This design was run with a modified .lib file in place of the original IHP SG13G2 PDK's. Gate delays, capacitances and power were changed (see the excerpt below), so these are not the results of the original IHP SG13G2. The PDK's .lef, .gds and wire RC files are unchanged.

==> config.mk <==
export PLATFORM = ihp-sg13g2
export DESIGN_NAME = seg7_scan_decode
export DESIGN_NICKNAME = d
export VERILOG_FILES = /design/src/rtl/seg7_scan_decode.sv
export SDC_FILE = /design/constraint.sdc
export NUM_CORES = 1
export LEC_CHECK = 0
export ABC_AREA = 1
export BUFFER_PORTS_ARGS = -buffer_cell sg13g2_buf_2
export CAP_MARGIN = 20
export CORE_MARGIN = 17
export CORE_UTILIZATION = 53
export CTS_CLUSTER_SIZE = 6
export DETAILED_ROUTE_END_ITERATION = 7
export GPL_TIMING_DRIVEN = 0
export LIB_FILES = /design/modified/sg13g2_stdcell_typ_1p20V_25C.lib
export PLACE_DENSITY = 0.77
export RECOVER_POWER = 25
export SETUP_SLACK_MARGIN = 0.5
export SLEW_MARGIN = 20
export SYNTH_ARGS = -nofsm -noshare
export SYNTH_HDL_FRONTEND = slang
export SYNTH_SLANG_ARGS = --single-unit
==> constraint.sdc <==
create_clock -name clk -period 1.1 [get_ports clk]
set_clock_uncertainty 0.15 [all_clocks]
set_input_delay 0.33 -clock clk [delete_from_list [all_inputs] [get_ports clk]]
set_output_delay 0.33 -clock clk [all_outputs]
set_load 0.02 [all_outputs]
==> src/rtl/seg7_scan_decode.sv <==
`default_nettype none
// ============================================================================
// Module   : seg7_scan_decode
// Brief    : Receive side of a 4-digit multiplexed 7-segment display.
//            Synchronises segment lines and active-low digit enables, waits
//            for each digit to settle, decodes it back to BCD and publishes
//            a complete 16-bit frame with a one-cycle strobe.
// Options  : SEG7_DP_CAPTURE_EN adds the dp[3:0] output (decimal points).
// Revision : 1.0 - initial release
// ============================================================================
module seg7_scan_decode #(
    parameter int SYNC_STAGES = 2,
    parameter int STABLE_CYC  = 4,
    parameter int TIMEOUT_CYC = 65535
) (
    input  logic        clk,
    input  logic        rst,
    input  logic [7:0]  seg_in,
    input  logic [3:0]  dig_n,
    output logic [15:0] value,
    output logic        frame_valid,
    output logic [3:0]  err,
    output logic [3:0]  blank,
`ifdef SEG7_DP_CAPTURE_EN
    output logic [3:0]  dp,
`endif
    output logic        stale
);

    localparam int         CNT_W       = $clog2(STABLE_CYC + 1);
    localparam logic [CNT_W-1:0] c_STABLE  = CNT_W'(STABLE_CYC);
    localparam logic [15:0] c_TIMEOUT  = 16'(TIMEOUT_CYC);
    localparam logic [7:0]  c_DP_MASK  = 8'hFB;

    localparam logic [1:0] c_WAIT_SEL = 2'd0;
    localparam logic [1:0] c_SETTLE   = 2'd1;
    localparam logic [1:0] c_HOLD     = 2'd2;

    logic [7:0]       r_seg_sync [SYNC_STAGES];
    logic [3:0]       r_dig_sync [SYNC_STAGES];
    logic [1:0]       r_state;
    logic [1:0]       w_state_nx;
    logic [3:0]       r_dig_smp;
    logic [7:0]       r_seg_smp;
    logic [CNT_W-1:0] r_cnt;
    logic [15:0]      r_sh_value;
    logic [3:0]       r_sh_err;
    logic [3:0]       r_sh_blank;
    logic [3:0]       r_mask;
    logic [3:0]       w_mask_nx;
    logic [15:0]      r_idle_cnt;

    logic [7:0]       w_seg_now;
    logic [3:0]       w_dig_now;
    logic             w_sel_valid;
    logic             w_sel_chg;
    logic             w_seg_chg;
    logic             w_load;
    logic             w_seg_reload;
    logic             w_cnt_inc;
    logic             w_accept;
    logic             w_frame;
    logic [1:0]       w_acc_idx;
    logic [3:0]       w_dec_nib;
    logic             w_dec_err;
    logic             w_dec_blank;

`ifdef SEG7_DP_CAPTURE_EN
    logic [3:0]       r_sh_dp;
`endif

    // Input synchronisers for segment lines and digit enables.
    always_ff @(posedge clk) begin
        if (rst) begin
            for (int i = 0; i < SYNC_STAGES; i++) begin
                r_seg_sync[i] <= '0;
                r_dig_sync[i] <= '0;
            end
        end else begin
            r_seg_sync[0] <= seg_in;
            r_dig_sync[0] <= dig_n;
            for (int i = 1; i < SYNC_STAGES; i++) begin
                r_seg_sync[i] <= r_seg_sync[i-1];
                r_dig_sync[i] <= r_dig_sync[i-1];
            end
        end
    end

    // The DP segment never takes part in decode or stability comparison.
    assign w_seg_now   = r_seg_sync[SYNC_STAGES-1] & c_DP_MASK;
    assign w_dig_now   = r_dig_sync[SYNC_STAGES-1];
    assign w_sel_valid = $onehot(~w_dig_now);
    assign w_sel_chg   = (w_dig_now != r_dig_smp);
    assign w_seg_chg   = (w_seg_now != r_seg_smp);
    assign w_frame     = (r_mask == 4'hF);

    // FSM state register.
    always_ff @(posedge clk) begin
        if (rst) begin
            r_state <= c_WAIT_SEL;
        end else begin
            r_state <= w_state_nx;
        end
    end

    // FSM next state. On the acceptance cycle the current sample is already
    // judged by the HOLD rule, so a digit change there starts settling at once.
    always_comb begin
        w_state_nx   = r_state;
        w_load       = 1'b0;
        w_seg_reload = 1'b0;
        w_cnt_inc    = 1'b0;
        case (r_state)
            c_WAIT_SEL: begin
                if (w_sel_valid) begin
                    w_state_nx = c_SETTLE;
                    w_load     = 1'b1;
                end
            end
            c_SETTLE, c_HOLD: begin
                if (w_sel_chg) begin
                    if (w_sel_valid) begin
                        w_state_nx = c_SETTLE;
                        w_load     = 1'b1;
                    end else begin
                        w_state_nx = c_WAIT_SEL;
                    end
                end else if (w_accept || (r_state == c_HOLD)) begin
                    w_state_nx = c_HOLD;
                end else if (w_seg_chg) begin
                    w_seg_reload = 1'b1;
                end else begin
                    w_cnt_inc = 1'b1;
                end
            end
            default: begin
                w_state_nx = c_WAIT_SEL;
            end
        endcase
    end

    // FSM outputs: digit acceptance once the pattern has been stable long enough.
    always_comb begin
        w_accept = (r_state == c_SETTLE) && (r_cnt == c_STABLE);
    end

    // Sample registers and stability counter.
    always_ff @(posedge clk) begin
        if (rst) begin
            r_dig_smp <= 4'hF;
            r_seg_smp <= '0;
            r_cnt     <= '0;
        end else if (w_load) begin
            r_dig_smp <= w_dig_now;
            r_seg_smp <= w_seg_now;
            r_cnt     <= CNT_W'(1);
        end else if (w_seg_reload) begin
            r_seg_smp <= w_seg_now;
            r_cnt     <= CNT_W'(1);
        end else if (w_cnt_inc) begin
            r_cnt     <= r_cnt + CNT_W'(1);
        end
    end

    // Digit position of the captured select.
    always_comb begin
        case (r_dig_smp)
            4'b1110: w_acc_idx = 2'd0;
            4'b1101: w_acc_idx = 2'd1;
            4'b1011: w_acc_idx = 2'd2;
            4'b0111: w_acc_idx = 2'd3;
            default: w_acc_idx = 2'd0;
        endcase
    end

    // Segment pattern to BCD decode of the captured sample.
    always_comb begin
        w_dec_nib   = 4'hF;
        w_dec_err   = 1'b0;
        w_dec_blank = 1'b0;
        case (r_seg_smp)
            8'hEB: w_dec_nib = 4'd0;
            8'h28: w_dec_nib = 4'd1;
            8'hB3: w_dec_nib = 4'd2;
            8'hBA: w_dec_nib = 4'd3;
            8'h78: w_dec_nib = 4'd4;
            8'hDA: w_dec_nib = 4'd5;
            8'hDB: w_dec_nib = 4'd6;
            8'hA8: w_dec_nib = 4'd7;
            8'hFB: w_dec_nib = 4'd8;
            8'hFA: w_dec_nib = 4'd9;
            8'h00: begin
                w_dec_nib   = 4'd0;
                w_dec_blank = 1'b1;
            end
            default: w_dec_err = 1'b1;
        endcase
    end

    // Frame mask update; a capture coinciding with the frame keeps its bit.
    always_comb begin
        w_mask_nx = w_frame ? 4'h0 : r_mask;
        if (w_accept) begin
            w_mask_nx[w_acc_idx] = 1'b1;
        end
    end

    // Shadow registers and frame mask.
    always_ff @(posedge clk) begin
        if (rst) begin
            r_sh_value <= '0;
            r_sh_err   <= '0;
            r_sh_blank <= '0;
            r_mask     <= '0;
`ifdef SEG7_DP_CAPTURE_EN
            r_sh_dp    <= '0;
`endif
        end else begin
            r_mask <= w_mask_nx;
            if (w_accept) begin
                r_sh_value[{w_acc_idx, 2'b00} +: 4] <= w_dec_nib;
                r_sh_err[w_acc_idx]                 <= w_dec_err;
                r_sh_blank[w_acc_idx]               <= w_dec_blank;
`ifdef SEG7_DP_CAPTURE_EN
                r_sh_dp[w_acc_idx]                  <= r_seg_sync[SYNC_STAGES-1][2];
`endif
            end
        end
    end

    // Published frame and strobe.
    always_ff @(posedge clk) begin
        if (rst) begin
            value       <= '0;
            err         <= '0;
            blank       <= '0;
            frame_valid <= 1'b0;
`ifdef SEG7_DP_CAPTURE_EN
            dp          <= '0;
`endif
        end else begin
            frame_valid <= w_frame;
            if (w_frame) begin
                value <= r_sh_value;
                err   <= r_sh_err;
                blank <= r_sh_blank;
`ifdef SEG7_DP_CAPTURE_EN
                dp    <= r_sh_dp;
`endif
            end
        end
    end

    // Idle timer and stale flag; a completed frame clears stale.
    always_ff @(posedge clk) begin
        if (rst) begin
            r_idle_cnt <= '0;
            stale      <= 1'b0;
        end else begin
            if (w_accept) begin
                r_idle_cnt <= '0;
            end else if (r_idle_cnt != c_TIMEOUT) begin
                r_idle_cnt <= r_idle_cnt + 16'd1;
            end
            if (w_frame) begin
                stale <= 1'b0;
            end else if (r_idle_cnt == c_TIMEOUT) begin
                stale <= 1'b1;
            end
        end
    end

endmodule
`default_nettype wire
==> ihp-sg13g2_excerpts/config.mk <==
# From ihp-sg13g2/config.mk (excerpt)
# A value set with ?= is a default, which the design's own settings replace.
export DONT_USE_CELLS += \
sg13g2_lgcp_1 \
sg13g2_sighold \
sg13g2_slgcp_1 \
sg13g2_dfrbp_2
export IO_PLACER_V ?= Metal2
export IO_PLACER_H ?= Metal3
export CORE_MARGIN ?= 17.5
export PLACE_DENSITY ?= 0.65
export MIN_ROUTING_LAYER    ?= Metal2
export MAX_ROUTING_LAYER    ?= Metal5
==> ihp-sg13g2_excerpts/tech.lef <==
# From ihp-sg13g2/lef/sg13g2_tech.lef (excerpt)
LAYER Metal2
  TYPE ROUTING ;
  DIRECTION VERTICAL ;
  PITCH 0.48 ;
  WIDTH 0.20 ;
END Metal2
LAYER Metal3
  TYPE ROUTING ;
  DIRECTION HORIZONTAL ;
  PITCH 0.42 ;
  WIDTH 0.20 ;
END Metal3
LAYER Metal4
  TYPE ROUTING ;
  DIRECTION VERTICAL ;
  PITCH 0.48 ;
  WIDTH 0.20 ;
END Metal4
LAYER Metal5
  TYPE ROUTING ;
  DIRECTION HORIZONTAL ;
  PITCH 0.42 ;
  WIDTH 0.20 ;
END Metal5
# From ihp-sg13g2/lef/sg13g2_stdcell.lef (excerpt)
SITE CoreSite
  CLASS CORE ;
  SIZE 0.48 BY 3.78 ;
END CoreSite
==> ihp-sg13g2_excerpts/setRC.tcl <==
# From ihp-sg13g2/setRC.tcl (excerpt)
# Resistance in kohm and capacitance in pF, per um of wire. Final timing uses extracted values instead.
set_layer_rc -layer Metal2 -resistance 2.53519E-03 -capacitance 1.69121E-04
set_layer_rc -layer Metal3 -resistance 1.54329E-03 -capacitance 1.82832E-04
set_layer_rc -layer Metal4 -resistance 6.31424E-04 -capacitance 1.66454E-04
set_layer_rc -layer Metal5 -resistance 6.84051E-04 -capacitance 8.57431E-05
set_wire_rc -signal -resistance 2.07259E-03 -capacitance 1.73072E-04
set_wire_rc -clock -resistance 2.48603E-03 -capacitance 1.44812E-04
==> ihp-sg13g2_excerpts/modified/cells.lib <==
/* modified .lib (not the original values) */
/* Excerpt of the modified library that the flow read. Cells: for some kinds of gate, the type with
   the most instances after synthesis of run 1. It also covers part of the worst setup path after
   synthesis of run 1. Some of that path's arcs have their delay table, with only the index points
   near the path's slews and loads. The other tables are samples, cut to their first index points.
   Other cells, attributes and tables are omitted. */
/* /design/modified/sg13g2_stdcell_typ_1p20V_25C.lib (modified) */
library (sg13g2_stdcell_typ_1p20V_25C) {
  delay_model : table_lookup;
  capacitive_load_unit (1,pf);
  leakage_power_unit : "1pW";
  time_unit : "1ns";
  voltage_unit : "1V";
  input_threshold_pct_fall : 50;
  input_threshold_pct_rise : 50;
  nom_voltage : 1.2;
  output_threshold_pct_fall : 50;
  output_threshold_pct_rise : 50;
  slew_lower_threshold_pct_fall : 20;
  slew_lower_threshold_pct_rise : 20;
  slew_upper_threshold_pct_fall : 80;
  slew_upper_threshold_pct_rise : 80;
  power_lut_template (POWER_7x7ds1) {
    variable_1 : input_transition_time;
    variable_2 : total_output_net_capacitance;
  }
  lu_table_template (TIMING_DELAY_7x7ds1) {
    variable_1 : input_net_transition;
    variable_2 : total_output_net_capacitance;
  }
  power_lut_template (passive_POWER_7x1ds1) {
    variable_1 : input_transition_time;
  }
  cell (sg13g2_a21oi_1) {
    area : 9.072;
    cell_leakage_power : 85.8578;
    pin (Y) {
      direction : "output";
      function : "!((A1*A2)+B1)";
      timing () {
        related_pin : "A1";
        timing_sense : negative_unate;
        timing_type : combinational;
        cell_rise (TIMING_DELAY_7x7ds1) {
          index_1 ("0.0186, 0.0966, 0.174");
          index_2 ("0.001, 0.0234, 0.039");
          values ( \
            "0.0328371, 0.125092, 0.188115", \
            "0.0508535, 0.147813, 0.211133", \
            "0.0607156, 0.166916, 0.231042" \
          );
        }
      }
    }
    pin (A1) {
      direction : "input";
      capacitance : 0.00364684;
    }
    pin (A2) {
      direction : "input";
      capacitance : 0.00368988;
    }
    pin (B1) {
      direction : "input";
      capacitance : 0.00348273;
    }
  }
  cell (sg13g2_and2_1) {
    area : 9.072;
    cell_leakage_power : 70.1811;
    pin (X) {
      direction : "output";
      function : "(A*B)";
      timing () {
        related_pin : "A";
        timing_sense : positive_unate;
        timing_type : combinational;
        cell_rise (TIMING_DELAY_7x7ds1) {
          index_1 ("0.0186, 0.0966, 0.174");
          index_2 ("0.001, 0.0234");
          values ( \
            "0.0477342, 0.097259", \
            "0.0709108, 0.121136", \
            "0.0861199, 0.13694" \
          );
        }
      }
    }
    pin (A) {
      direction : "input";
      capacitance : 0.00284767;
    }
    pin (B) {
      direction : "input";
      capacitance : 0.00284045;
    }
  }
  cell (sg13g2_buf_1) {
    area : 7.2576;
    cell_leakage_power : 51.849;
    pin (X) {
      direction : "output";
      function : "A";
    }
    pin (A) {
      direction : "input";
      capacitance : 0.00221812;
    }
  }
  cell (sg13g2_buf_2) {
    area : 9.072;
    pin (X) {
      direction : "output";
      function : "A";
      timing () {
        related_pin : "A";
        timing_sense : positive_unate;
        timing_type : combinational;
        cell_rise (TIMING_DELAY_7x7ds1) {
          index_1 ("0.0186, 0.0966, 0.174");
          index_2 ("0.001, 0.0468, 0.078, 0.1296");
          values ( \
            "0.0577503, 0.129988, 0.175066, 0.249176", \
            "0.0963137, 0.169665, 0.214693, 0.288751", \
            "0.121265, 0.196142, 0.241239, 0.315389" \
          );
        }
      }
    }
    pin (A) {
      direction : "input";
      capacitance : 0.00256687;
    }
  }
  cell (sg13g2_dfrbpq_1) {
    area : 48.9888;
    cell_leakage_power : 178.681;
    pin (Q) {
      direction : "output";
      function : "IQ";
      timing () {
        related_pin : "CLK";
        timing_sense : non_unate;
        timing_type : rising_edge;
        cell_rise (TIMING_DELAY_7x7ds1) {
          index_1 ("0.0186, 0.0966, 0.174");
          index_2 ("0.001, 0.0234");
          values ( \
            "0.118797, 0.168383", \
            "0.147351, 0.197374", \
            "0.16686, 0.21679" \
          );
        }
      }
    }
    pin (CLK) {
      direction : "input";
      capacitance : 0.00335131;
      internal_power () {
        rise_power (passive_POWER_7x1ds1) {
          index_1 ("0.0186, 0.0966, 0.174");
          values ( \
            "0.0125934, 0.012153, 0.0121831" \
          );
        }
      }
    }
    pin (D) {
      direction : "input";
      capacitance : 0.00171774;
    }
    pin (RESET_B) {
      direction : "input";
      capacitance : 0.00615486;
    }
    ff (IQ,IQN) {
      clear : "RESET_B'";
      clocked_on : "CLK";
      next_state : "D";
    }
  }
  cell (sg13g2_inv_1) {
    area : 5.4432;
    cell_leakage_power : 34.6518;
    pin (Y) {
      direction : "output";
      function : "!(A)";
      timing () {
        related_pin : "A";
        timing_sense : negative_unate;
        timing_type : combinational;
        cell_fall (TIMING_DELAY_7x7ds1) {
          index_1 ("0.0186, 0.0966, 0.174");
          index_2 ("0.001, 0.0234, 0.039");
          values ( \
            "0.0174977, 0.0634904, 0.093815", \
            "0.0349221, 0.103708, 0.136824", \
            "0.044358, 0.133668, 0.172631" \
          );
        }
      }
    }
    pin (A) {
      direction : "input";
      capacitance : 0.00367034;
    }
  }
  cell (sg13g2_nand2_1) {
    area : 7.2576;
    cell_leakage_power : 34.9356;
    pin (Y) {
      direction : "output";
      function : "!(A*B)";
      timing () {
        related_pin : "B";
        timing_sense : negative_unate;
        timing_type : combinational;
        cell_rise (TIMING_DELAY_7x7ds1) {
          index_1 ("0.0186, 0.0966");
          index_2 ("0.001, 0.0234");
          values ( \
            "0.0185354, 0.0631659", \
            "0.0365656, 0.0934311" \
          );
        }
      }
      internal_power () {
        related_pin : "B";
        rise_power (POWER_7x7ds1) {
          index_1 ("0.0186, 0.0966");
          index_2 ("0.001, 0.0234");
          values ( \
            "0.00143861, 0.00154742", \
            "0.00132611, 0.00144703" \
          );
        }
      }
    }
    pin (A) {
      direction : "input";
      capacitance : 0.00366513;
    }
    pin (B) {
      direction : "input";
      capacitance : 0.00378221;
    }
  }
  cell (sg13g2_nor2_1) {
    area : 7.2576;
    cell_leakage_power : 39.8033;
    pin (Y) {
      direction : "output";
      function : "!(A+B)";
      timing () {
        related_pin : "A";
        timing_sense : negative_unate;
        timing_type : combinational;
        cell_rise (TIMING_DELAY_7x7ds1) {
          index_1 ("0.0186, 0.0966");
          index_2 ("0.001, 0.0234, 0.039");
          values ( \
            "0.039431, 0.162542, 0.246934", \
            "0.061674, 0.191798, 0.276474" \
          );
        }
      }
    }
    pin (A) {
      direction : "input";
      capacitance : 0.0031319;
    }
    pin (B) {
      direction : "input";
      capacitance : 0.00300663;
    }
  }
  cell (sg13g2_o21ai_1) {
    area : 9.072;
    cell_leakage_power : 75.984;
    pin (Y) {
      direction : "output";
      function : "!((A1+A2)*B1)";
      timing () {
        related_pin : "A2";
        timing_sense : negative_unate;
        timing_type : combinational;
        cell_fall (TIMING_DELAY_7x7ds1) {
          index_1 ("0.0966, 0.174");
          index_2 ("0.001, 0.0234");
          values ( \
            "0.0375394, 0.101245", \
            "0.0451628, 0.118591" \
          );
        }
      }
      internal_power () {
        related_pin : "B1";
        rise_power (POWER_7x7ds1) {
          index_1 ("0.0186, 0.0966");
          index_2 ("0.001, 0.0234, 0.039");
          values ( \
            "0.00179519, 0.00233957, 0.00233149", \
            "0.00163261, 0.00208938, 0.00213069" \
          );
        }
      }
    }
    pin (A1) {
      direction : "input";
      capacitance : 0.00495618;
    }
    pin (A2) {
      direction : "input";
      capacitance : 0.00491068;
    }
    pin (B1) {
      direction : "input";
      capacitance : 0.00471816;
    }
  }
  cell (sg13g2_tiehi) {
    area : 7.2576;
    cell_leakage_power : 41.2269;
    pin (L_HI) {
      direction : "output";
      function : "1";
    }
  }
  cell (sg13g2_xnor2_1) {
    area : 14.5152;
    cell_leakage_power : 75.9591;
    pin (Y) {
      direction : "output";
      function : "!(A^B)";
      timing () {
        related_pin : "A";
        timing_sense : non_unate;
        timing_type : combinational;
        cell_rise (TIMING_DELAY_7x7ds1) {
          index_1 ("0.0186, 0.0966, 0.174");
          index_2 ("0.001, 0.0234");
          values ( \
            "0.0304618, 0.104392", \
            "0.0458852, 0.122406", \
            "0.0554664, 0.137966" \
          );
        }
      }
    }
    pin (A) {
      direction : "input";
      capacitance : 0.00556557;
    }
    pin (B) {
      direction : "input";
      capacitance : 0.00503743;
    }
  }
}
# results with the modified .lib
# --- Use of the excerpt's cells after synthesis of run 1 ---
synth_cells_by_type:
  columns: ["cell_type", "n", "area_um2"]
  rows:
  - ["dfrbpq_1", 108, 5290.8]
  - ["nand2_1", 75, 544.3]
  - ["inv_1", 70, 381.0]
  - ["o21ai_1", 62, 562.5]
  - ["a21oi_1", 47, 426.4]
  - ["nor2_1", 25, 181.4]
  - ["and2_1", 24, 217.7]
  - ["xnor2_1", 14, 203.2]
  - ["buf_1", 8, 58.1]
  - ["buf_2", 6, 54.4]
  - ["tiehi", 1, 7.3]
  - ["other types (19)", 92, 1088.6]
  - ["all cells", 532, 9015.8]

# --- Slew, load and delay along the worst setup path after synthesis of run 1 ---
# No wires, ideal clock.
synth_launch:
  path_type: "input -> register"
  input_arrival_ns: 0.3300
synth_arcs:
  columns: ["cell_type", "pins", "edge_in_out", "input_transition_ns", "load_cap_pF", "cell_delay_ns"]
  rows:
  - ["buf_2", "A to X", "rise to rise", 0.0000, 0.0288, 0.0922]
  - ["inv_1", "A to Y", "rise to fall", 0.0706, 0.0192, 0.0787]
  - ["nand2_1", "B to Y", "fall to rise", 0.0635, 0.0026, 0.0326]
  - ["buf_2", "A to X", "rise to rise", 0.0292, 0.0467, 0.1352]
  - ["buf_2", "A to X", "rise to rise", 0.1071, 0.0518, 0.1806]
  - ["o21ai_1", "A2 to Y", "rise to fall", 0.1182, 0.0017, 0.0418]
synth_capture:
  arrival_ns: 0.8912
  t_required_ns: 0.8604
  setup_slack_ns: -0.0308

# results with the modified .lib
==> impl_metrics.csv, run 1 <==
group,metric,value,unit
synthesis,largest_area_contributor_in_the_synthesized_netlist,"sg13g2_dfrbpq_1",
clocking,cts-root-buf,"sg13g2_buf_4",
final_layout,fin_nets,881,
place,postPlaceCellArea,10900,sq um
detailed_routing,ant_nets,0,
run_status,violated_checks,"hold timing, fanout limit, setup timing",
final_layout,insertedDiodeCount,0,
final_layout,final_core_utilization,83.7,%
clocking,clk-insertion-delay-late,0.35,ns
synthesis,post_syn_instances,532,
run_status,run_status,"finished with violations",
place,dp_worst_setup_slack,-0.483,ns
grt,grt.total_usage,9.63,%
min_path,hold_class,"in -> reg",
sta,worst_slew_margin_rel,87.8,%
synthesis,postSynthAreaPerCell,16.9,sq um
worst_setup_path,worstReg2RegEnd,"r_idle_cnt[6]",
detailed_routing,drtIter0Drc,413,
synthesis,yosysWarnings,1,
sta,post-route-min-period,1.46,ns
sta,hold_slack,-0.0443,ns
worst_setup_path,crit_path_end_kind,"flop",
sta,clock.fmax,683,MHz
synthesis,syn-cell-area,9020,sq um
worst_setup_path,setup.reg_to_reg.worst_slack,-0.36,ns
floorplanning,std_cell_rows,34,
pwr,p_total,0.00880,W
worst_setup_path,crit_path_max_fanout,3,
detailed_routing,routed-via-count,4799,
detailed_routing,detail_route.first_pass.iterations,4,
clocking,cts.clk_slew.worst_paths,0.04,ns
grt,vias_in_the_first_global_route,4402,
place,io_buffers,37,
worst_setup_path,worst_setup_path_endpoint,"r_idle_cnt[6]",
worst_setup_path,cp_depth,15,
job,cap_violations,0,
sta,finalHoldViolCount,14,
grt,grt_pass1_wl,29500,microns
worst_setup_path,startpoint,"r_idle_cnt[2]",
worst_setup_path,arrival,1.58,ns
pwr,ir_worst_vdd,0.00838,V
grt,initial_antenna_violation_count,0,
sta,final_slew_viol_count,0,
worst_setup_path,crit_path_frequent_cell,"sg13g2_buf_1",
sta,drv_fanout,1,
detailed_routing,drt_drc_violations_left,0,
worst_setup_path,critPathTopFamily,"buffers and inverters",
worst_setup_path,path_class,"reg -> reg",
clocking,cts_buffers,17,
floorplanning,die_footprint,27000,sq um
synthesis,synth-seq-area-share,58.7,%
final_layout,post-route-cell-area,14000,sq um
floorplanning,tap_cells,0,
worst_setup_path,crit_chain,"nand3_1 > buf_1 > buf_1 > buf_1 > buf_1 > buf_1 > buf_1 > buf_1 > buf_1 > buf_2 > nor3_2 > buf_1 > nand2_2 > nand2_2 > a21oi_2",
min_path,min_path_cells,2,
clocking,clock_tree_from_tritoncts,"done",
worst_setup_path,depth_of_the_most_critical_reg_to_reg_path,15,
sta,final_critical_path_setup_slack,-0.364,ns
worst_setup_path,worst-path-buf-inv,10,
synthesis,most_used_flip_flop_cell_after_synthesis,"sg13g2_dfrbpq_1",
floorplanning,chipHeight,164,microns
worst_setup_path,timing.rr.start,"r_idle_cnt[2]",
sta,tightestPinTransition,0.307,ns
sta,rsz0062_at_grt,"yes",
sta,finalSetupViolations,48,
place,place.detailed.hpwl,10400,microns
synthesis,area_fraction_of_the_dominant_cell_type_after_synthesis,58.7,%
detailed_routing,routed_wire_length_per_instance,23.8,microns
worst_setup_path,worst_setup_path_start_kind,"flop",
final_layout,n_fill_cell,507,
worst_setup_path,crit_slowest_cell,"sg13g2_dfrbpq_2",
clocking,cts.htree.levels,4,
synthesis,synth-seq-cells,108,
grt,grt_max_degree,17,
synthesis,yosysUniqueCellTypes,30,
floorplanning,boundaryPins,40,
clocking,tritoncts_num_sinks,108,
floorplanning,die_w,164,microns
final_layout,final_layout_size_suffix_gt1_share,33.6,%
grt,gr-total-overflow,0,
synthesis,yosys-top-cells-count,"108 x sg13g2_dfrbpq_1, 75 x sg13g2_nand2_1, 70 x sg13g2_inv_1",
worst_setup_path,max_stage_delay,0.15,ns
synthesis,dominant_cell_by_count_in_the_synthesized_netlist,"sg13g2_dfrbpq_1",
pwr,static-leakage-power,179,nW
detailed_routing,drt-vias-per-instance,5.46,
place,routabilityCongestion,0.470,
worst_setup_path,worst-endpoint-required,1.22,ns
sta,final.period_utilization,133,%
detailed_routing,drt_wl_total,20900,microns
clocking,cts_max_path_buffers,2,
synthesis,netlist_top_cells_area,"sg13g2_dfrbpq_1 59%, sg13g2_o21ai_1 6.2%, sg13g2_nand2_1 6.0%",
floorplanning,floorplan.initialDensity,53.9,%
floorplanning,coreArea,16700,sq um
final_layout,synthToLayoutAreaGrowth,55.2,%
pwr,power_per_standard_cell_area,629,nW/um^2
==> how the worst min path moves through the flow <==
stage                                start           endpoint  slack [ns]
after floorplan           r_dig_sync[0][0]   r_dig_sync[0][4]        0.04
after global placement    r_seg_sync[0][3]  r_seg_sync[0][11]        0.04
after detailed placement  r_dig_sync[0][2]   r_dig_sync[0][6]        0.04
after CTS                        seg_in[7]   r_seg_sync[0][7]       -0.06
after global routing             seg_in[0]   r_seg_sync[0][0]       -0.08
final                             dig_n[2]   r_dig_sync[0][2]       -0.04
==> registers in the layout, summed over array words and instances (netlist names) <==
| name | flops |
|---|---|
| err | 4 |
| r_seg_sync | 14 |
| r_state | 2 |
| r_sh_err | 4 |
| r_dig_smp | 4 |
| r_seg_smp | 7 |
| r_mask | 4 |
| r_dig_sync | 8 |
| r_cnt | 3 |
| blank | 4 |
| r_idle_cnt | 16 |
| frame_valid | 1 |
| r_sh_blank | 4 |
| stale | 1 |
| r_sh_value | 16 |
| value | 16 |
==> kinds of logic (layout without fill, tap and decap cells) <==
kind of cell / after synthesis / count (layout) / synth area share, %
AO/OA/AOI/OAI: 112 / 112 / 11.4
buffers and inverters: 98 / 338 / 8.55
other: 1 / 108 / 0.0805
flip-flops: 108 / 108 / 58.7
AND/OR/NAND/NOR: 194 / 194 / 18.2
XOR/XNOR: 19 / 19 / 3.06
==> routing by layer <==
metal / track usage [%] / vias to the layer above / routed length, microns
Metal1: - / 2374 / -
Metal2: 28.9 / 2172 / 12200
Metal3: 11.6 / 253 / 7170
Metal4: 0.119 / 0 / 1540
Metal5: 0 / - / 0
==> through the flow <==
stage               TNS [ns]  instances
global route           -9.12        879
CTS                    -2.55        828
global placement       -1.50        676
detailed placement    -20.19        696
finish                 -5.67        879
floorplan                  0        639
==> what timing repair did <==
action | 4_1_cts | 5_1_grt
endpoints found under the setup margin | 130 | 112
gates resized for setup | 138 | 62
pin swaps | 31 | 33
hold endpoints to repair | 15 | 16
setup buffers | 101 | 51
==> where the power goes <==
| group | switching [W] | internal [W] |
|---|---|---|
| clock network | 0.00107 | 0.00128 |
| logic | 0.000197 | 0.000159 |
| registers | 0.0000175 | 0.00609 |
| total | 0.00128 | 0.00752 |
==> cell type report <==
type                            count  area (sq um)  share of cell area [%]
Buffer                             26           626                    4.47
Clock buffer                       27           464                    3.32
Clock inverter                      4          21.8                   0.156
Inverter                           72           474                    3.38
Multi-Input combinational cell    325          3370                    24.1
Sequential cell                   108          5380                    38.4
Tie cell                          108           784                    5.60
Timing Repair Buffer              209          2870                    20.5
==> placed cells by master, fill, tap and decap left out, drive strengths merged <==
cell type | Yosys | layout
a21o | 1 | 1
a21oi | 49 | 49
and2 | 24 | 24
buf | 26 | 262
dfrbpq | 108 | 108
inv | 72 | 76
nand2 | 78 | 78
nand2b | 14 | 14
nand3 | 22 | 22
nand3b | 2 | 2
nand4 | 11 | 11
nor2 | 33 | 33
nor2b | 4 | 4
nor3 | 4 | 4
nor4 | 2 | 2
o21ai | 62 | 62
tiehi | 1 | 108
xnor2 | 14 | 14
xor2 | 5 | 5
No activity file was read; power rests on OpenSTA's default activity.
==> inputs of run 2 (changes only) <==
- PLACE_DENSITY: 0.77 -> default
- PLACE_DENSITY_LB_ADDON: default -> 0.08
# results with the modified .lib
==> run 2 against run 1 <==
- the run still ends with hold timing, fanout limit, setup timing unresolved
- clock power increased by 4%
- sequential power about the same
- sequential share of layout area increased by 0.063 points
- count of clock-buffer cells in the layout increased by 1
- non-clock buffer count decreased by 9
- critical endpoint is now r_idle_cnt[14]
- largest power group unchanged
==> impl_metrics.csv, run 2 (synthesis results as in run 1) <==
group,metric,value,unit
sta,hold_slack,-0.0482,ns
final_layout,final_cells,871,
grt,vias_in_the_first_global_route,4561,
place,io_buffers,37,
pwr,static-leakage-power,173,nW
min_path,hold_class,"in -> reg",
place,postPlaceCellArea,10900,sq um
detailed_routing,ant_nets,0,
pwr,p_sw_share,15.2,%
final_layout,mostFrequentLayoutCell,"sg13g2_buf_1",
final_layout,multiInputGateArea,3370,sq um
detailed_routing,drt_drc_violations_left,0,
sta,tightestPinTransition,0.332,ns
grt,grt.total_usage,9.92,%
job,cap_violations,0,
worst_setup_path,path_class,"reg -> reg",
sta,finalHoldViolCount,11,
floorplanning,die_footprint,27000,sq um
place,placedCellCount,696,
grt,grt_pass1_wl,30400,microns
sta,finalSetupViolations,49,
grt,grt_max_degree,17,
pwr,ir_worst_vdd,0.0101,V
detailed_routing,routed-via-count,4784,
worst_setup_path,arrival,1.50,ns
final_layout,synthToLayoutAreaGrowth,54.7,%
pwr,clockPowerShare,27.4,%
detailed_routing,drt-vias-per-instance,5.49,
final_layout,ff_latch_area,5370,sq um
detailed_routing,routed_wire_length_per_instance,24.1,microns
clocking,cts-root-buf,"sg13g2_buf_4",
sta,final.period_utilization,126,%
sta,rsz0062_at_grt,"yes",
pwr,power_per_standard_cell_area,635,nW/um^2
worst_setup_path,worst_setup_path_start_kind,"flop",
place,routabilityCongestion,0.471,
floorplanning,floorplan.initialDensity,53.9,%
pwr,p_int,0.00752,W
detailed_routing,detail_route.first_pass.iterations,5,
sta,post-route-min-period,1.38,ns
sta,clock.fmax,724,MHz
final_layout,final_layout_size_suffix_gt1_share,34.8,%
sta,worst_slew_margin_rel,86.7,%
run_status,violated_checks,"hold timing, fanout limit, setup timing",
sta,drv_fanout,1,
clocking,clock_tree_from_tritoncts,"done",
place,dp_worst_setup_slack,-0.537,ns
floorplanning,std_cell_rows,34,
floorplanning,chipHeight,164,microns
detailed_routing,drt_wl_total,21000,microns
clocking,cts_buffers,17,
sta,final_slew_viol_count,0,
detailed_routing,drtIter0Drc,383,
final_layout,post-route-cell-area,14000,sq um
place,place.detailed.hpwl,10700,microns
floorplanning,boundaryPins,40,
pwr,seq_power_share,68.8,%
final_layout,n_fill_cell,547,
pwr,power_frac_comb,3.8,%
floorplanning,tap_cells,0,
clocking,cts.htree.levels,4,
worst_setup_path,crit_path_max_fanout,2,
worst_setup_path,worst-endpoint-required,1.22,ns
pwr,p_sw,0.00135,W
clocking,cts.clk_slew.worst_paths,0.04,ns
grt,gr-total-overflow,0,
floorplanning,die_w,164,microns
clocking,tritoncts_num_sinks,108,
sta,final_critical_path_setup_slack,-0.282,ns
final_layout,fin_nets,872,
final_layout,insertedDiodeCount,0,
worst_setup_path,crit_path_end_kind,"flop",
final_layout,layout.cells.most_common_list,"113 x sg13g2_buf_1, 108 x sg13g2_tiehi, 74 x sg13g2_buf_8",
clocking,clk-insertion-delay-late,0.36,ns
grt,initial_antenna_violation_count,0,
clocking,cts_max_path_buffers,2,
floorplanning,coreArea,16700,sq um
run_status,run_status,"finished with violations",
final_layout,largestRegisters,"r_idle_cnt: 16 flops, r_sh_value: 16 flops, value: 16 flops",
-- run 2: cell types whose count changed in the layout (fill, tap and decap cells not counted), moves of 4 or more --
cell             delta
sg13g2_buf_8        +4
sg13g2_inv_1        +4
sg13g2_buf_2       +12
sg13g2_dfrbpq_1     +4
sg13g2_buf_1       -26
sg13g2_a21oi_2      -5
sg13g2_dfrbpq_2     -4
sg13g2_a21oi_1      +5
-- run 2: final cells by class --
| type | instances | area share, % |
|---|---|---|
| clock inverter | 4 | 0.156 |
| multi-input combinational | 325 | 24.2 |
| buffer | 26 | 4.60 |
| sequential | 108 | 38.5 |
| inverter | 72 | 3.10 |
| timing repair buffer | 200 | 20.5 |
| tie | 108 | 5.62 |
| clock buffer | 28 | 3.38 |
-- run 2: power groups by stage --
stage               Clock, W  Sequential, W  Combinational [W]
finish               0.00243        0.00610           0.000339
global route         0.00260        0.00609           0.000368
CTS                  0.00240        0.00610           0.000321
detailed placement         0        0.00618           0.000256
global placement           0        0.00617           0.000242
floorplan                  0        0.00617           0.000206
-- run 2: what timing repair did --
action / 4_1_cts / 5_1_grt
resized for setup: 148 / 53
setup endpoints to repair: 130 / 112
setup buffers: 106 / 37
pin swaps: 35 / 37
endpoints found under the hold margin: 15 / 15
-- run 2: routing by layer --
| layer | vias to the layer above | global-route usage (%) | wire (microns) |
|---|---|---|---|
| Metal3 | 234 | 12.4 | 7130 |
| Metal5 | - | 0 | 1 |
| Metal4 | 2 | 0.458 | 1540 |
| Metal1 | 2359 | - | - |
| Metal2 | 2189 | 28.8 | 12300 |
-- run 2: path summary, 6_finish.rpt --
path / startpoint / endpoint / slack [ns] / depth (start not counted)
worst max register to register: r_idle_cnt[0] / r_idle_cnt[14] / -0.28 / 13
worst min-delay path: seg_in[1] / r_seg_sync[0][1] / -0.05 / 2
worst min register to register: r_seg_sync[0][3] / r_seg_sync[0][11] / 0.05 / 1
worst max-delay path: r_idle_cnt[0] / r_idle_cnt[14] / -0.28 / 13
-- run 2: worst max-delay path: stages, from the launching register on --
cell and delay [ns]:
sg13g2_dfrbpq_2 0.15, sg13g2_nand3_1 0.10, sg13g2_nor2_2 0.08, sg13g2_nand4_1 0.12, sg13g2_nor2_2 0.10, sg13g2_buf_1 0.09, sg13g2_buf_1 0.07, sg13g2_buf_1 0.07
sg13g2_buf_1 0.07, sg13g2_buf_1 0.07, sg13g2_buf_2 0.10, sg13g2_nand2_2 0.03, sg13g2_xor2_1 0.05, sg13g2_a21oi_1 0.04
-- run 2: metrics by stage --
step | util (%) | total power, W | hold slack (ns) | TNS [ns]
2_1_floorplan | - | 0.00638 | 0.0355 | 0
3_3_place_gp | 64.6 | 0.00642 | 0.0364 | -1.81
3_5_place_dp | 65.5 | 0.00643 | 0.0372 | -20.95
4_1_cts | 80.7 | 0.00882 | -0.0599 | -2.02
5_1_grt | 83.4 | 0.00906 | -0.0798 | -9.92
6_report | 83.4 | 0.00886 | -0.0482 | -5.69
==> inputs of run 3 (changes only) <==
- CORE_UTILIZATION: 53 -> 35
- PLACE_DENSITY: default -> 0.59
- PLACE_DENSITY_LB_ADDON: 0.08 -> default
# results with the modified .lib
==> run 3 against run 2 <==
- the run still ends with hold timing, fanout limit, setup timing unresolved
- non-clock buffer count decreased by 12
- final cell count is 1.4% lower
- core utilization is 27 points lower
- sequential power is essentially flat
- critical path type unchanged
==> impl_metrics.csv, run 3 (synthesis results as in run 1) <==
group,metric,value,unit
run_status,run_status,"finished with violations",
run_status,violated_checks,"hold timing, fanout limit, setup timing",
grt,grt.total_usage,6.04,%
worst_setup_path,worstReg2RegEnd,"r_idle_cnt[5]",
floorplanning,std_cell_rows,41,
worst_setup_path,crit_path_max_fanout,3,
detailed_routing,ant_nets,0,
place,postPlaceCellArea,10900,sq um
detailed_routing,drt_drc_violations_left,0,
pwr,power_per_standard_cell_area,716,nW/um^2
worst_setup_path,crit_path_frequent_cell,"sg13g2_buf_1",
worst_setup_path,worst-endpoint-required,1.17,ns
clocking,cts_buffers,17,
clocking,clk-insertion-delay-late,0.31,ns
grt,gr-total-overflow,0,
place,place.detailed.hpwl,11000,microns
sta,post-route-min-period,1.37,ns
worst_setup_path,crit_chain,"nand3_1 > nor2_2 > buf_1 > buf_1 > buf_1 > buf_1 > buf_1 > buf_1 > buf_1 > buf_1 > buf_2 > nand3_1 > nand2_1 > nor2_1",
sta,final_slew_viol_count,0,
sta,final_critical_path_setup_slack,-0.267,ns
final_layout,synthToLayoutAreaGrowth,56.2,%
worst_setup_path,timing.rr.start,"r_idle_cnt[2]",
clocking,clock_tree_from_tritoncts,"done",
pwr,ir_worst_vdd,0.00787,V
clocking,cts.clk_slew.worst_paths,0.03,ns
detailed_routing,drtIter0Drc,199,
final_layout,largestRegisters,"r_idle_cnt: 16 flops, r_sh_value: 16 flops, value: 16 flops",
worst_setup_path,arrival,1.44,ns
floorplanning,die_footprint,37800,sq um
detailed_routing,detail_route.first_pass.iterations,4,
grt,vias_in_the_first_global_route,4286,
floorplanning,boundaryPins,40,
floorplanning,chipHeight,194,microns
sta,final.period_utilization,124,%
floorplanning,coreArea,24800,sq um
final_layout,insertedDiodeCount,0,
floorplanning,tap_cells,0,
grt,grt_pass1_wl,26800,microns
detailed_routing,drt_wl_total,16800,microns
clocking,tritoncts_num_sinks,108,
clocking,cts.htree.levels,4,
final_layout,final_layout_size_suffix_gt1_share,34.3,%
worst_setup_path,startpoint,"r_idle_cnt[2]",
sta,hold_slack,-0.00194,ns
final_layout,fin_nets,860,
job,cap_violations,0,
clocking,cts-root-buf,"sg13g2_buf_8",
detailed_routing,drt-vias-per-instance,4.86,
sta,worst_slew_margin_rel,87.1,%
worst_setup_path,setup.reg_to_reg.worst_slack,-0.27,ns
sta,drv_fanout,1,
final_layout,layout.cells.most_common_list,"113 x sg13g2_buf_1, 108 x sg13g2_tiehi, 64 x sg13g2_dfrbpq_1",
sta,rsz0062_at_grt,"yes",
worst_setup_path,crit_path_end_kind,"flop",
place,placedCellCount,696,
min_path,whs_endpoint,"r_dig_sync[0][1]",
grt,initial_antenna_violation_count,0,
worst_setup_path,path_class,"reg -> reg",
detailed_routing,routed_wire_length_per_instance,19.6,microns
min_path,hold_class,"in -> reg",
sta,finalSetupViolations,47,
worst_setup_path,depth_of_the_most_critical_reg_to_reg_path,14,
place,io_buffers,37,
min_path,min_path_cells,2,
grt,grt_max_degree,17,
final_layout,mostFrequentLayoutCell,"sg13g2_buf_1",
worst_setup_path,max_stage_delay,0.15,ns
pwr,static-leakage-power,505,nW
floorplanning,die_w,194,microns
detailed_routing,routed-via-count,4177,
min_path,hp-start,"dig_n[1]",
pwr,p_total,0.0101,W
sta,finalHoldViolCount,4,
clocking,cts_max_path_buffers,2,
final_layout,final_core_utilization,56.9,%
place,routabilityCongestion,0.492,
final_layout,post-route-cell-area,14100,sq um
worst_setup_path,crit_slowest_cell,"sg13g2_dfrbpq_2",
final_layout,final_cells,859,
sta,tightestPinTransition,0.323,ns
floorplanning,floorplan.initialDensity,36.4,%
worst_setup_path,worst_setup_path_start_kind,"flop",
sta,clock.fmax,732,MHz
## run 3: cell count changes in the layout (fill, tap and decap cells not counted), sizes merged
| cell | delta |
|---|---|
| dlygate4sd2 | -2 |
| buf | -11 |
| dlygate4sd1 | +1 |
## run 3: final cells by class
cell class / count / area [sq um]
fill: 1325 / 10700
sequential: 108 / 5370
multi-input combinational: 325 / 3370
timing repair buffer: 188 / 2670
clock buffer: 28 / 829
tie: 108 / 784
buffer: 26 / 597
inverter: 72 / 443
clock inverter: 4 / 21.8
## run 3: report_power, final
| group | internal (W) | total (W) | switching [W] |
|---|---|---|---|
| Combinational | 0.000134 | 0.000305 | 0.000171 |
| Clock | 0.00242 | 0.00367 | 0.00124 |
| Sequential | 0.00610 | 0.00612 | 0.0000161 |
## run 3: how the worst max path moves through the flow
stage	end	slack (ns)	cells after the start
6_report	r_idle_cnt[5]	-0.27	14
5_1_grt	r_idle_cnt[14]	-0.35	13
4_1_cts	r_idle_cnt[14]	-0.19	13
3_5_place_dp	r_idle_cnt[6]	-0.53	12
3_3_place_gp	r_idle_cnt[6]	-0.12	10
2_1_floorplan	r_idle_cnt[6]	0.02	10
## run 3: per-layer routing
metal	up-vias	global-route usage [%]	wire, microns	share of wire [%]
Metal5	-	0	0	0
Metal1	2325	-	-	-
Metal3	65	8.94	6640	39
Metal4	0	0	377	2.2
Metal2	1787	16.0	9810	58
## run 3: critical path, delay by kind of cell (launching register included)
kind / cells / cell delay (ns)
buffers and inverters: 9 / 0.64
flip-flops: 1 / 0.15
AND/OR/NAND/NOR: 5 / 0.34
## run 3: stage by stage
stage               hold WS, ns  TNS [ns]  setup WS [ns]
floorplan                0.0355         0         0.0241
global placement         0.0365     -2.40         -0.116
detailed placement       0.0366    -20.45         -0.528
CTS                     -0.0223     -2.42         -0.190
global route            -0.0309     -8.44         -0.350
finish                 -0.00194     -4.50         -0.267
## run 3: what timing repair did
action / CTS / global route
setup buffers: 95 / 36
pin swaps: 34 / 33
endpoints found under the setup margin: 130 / 112
cloned: 0 / 0
resized for setup: 151 / 50
hold endpoints to repair: 11 / 11
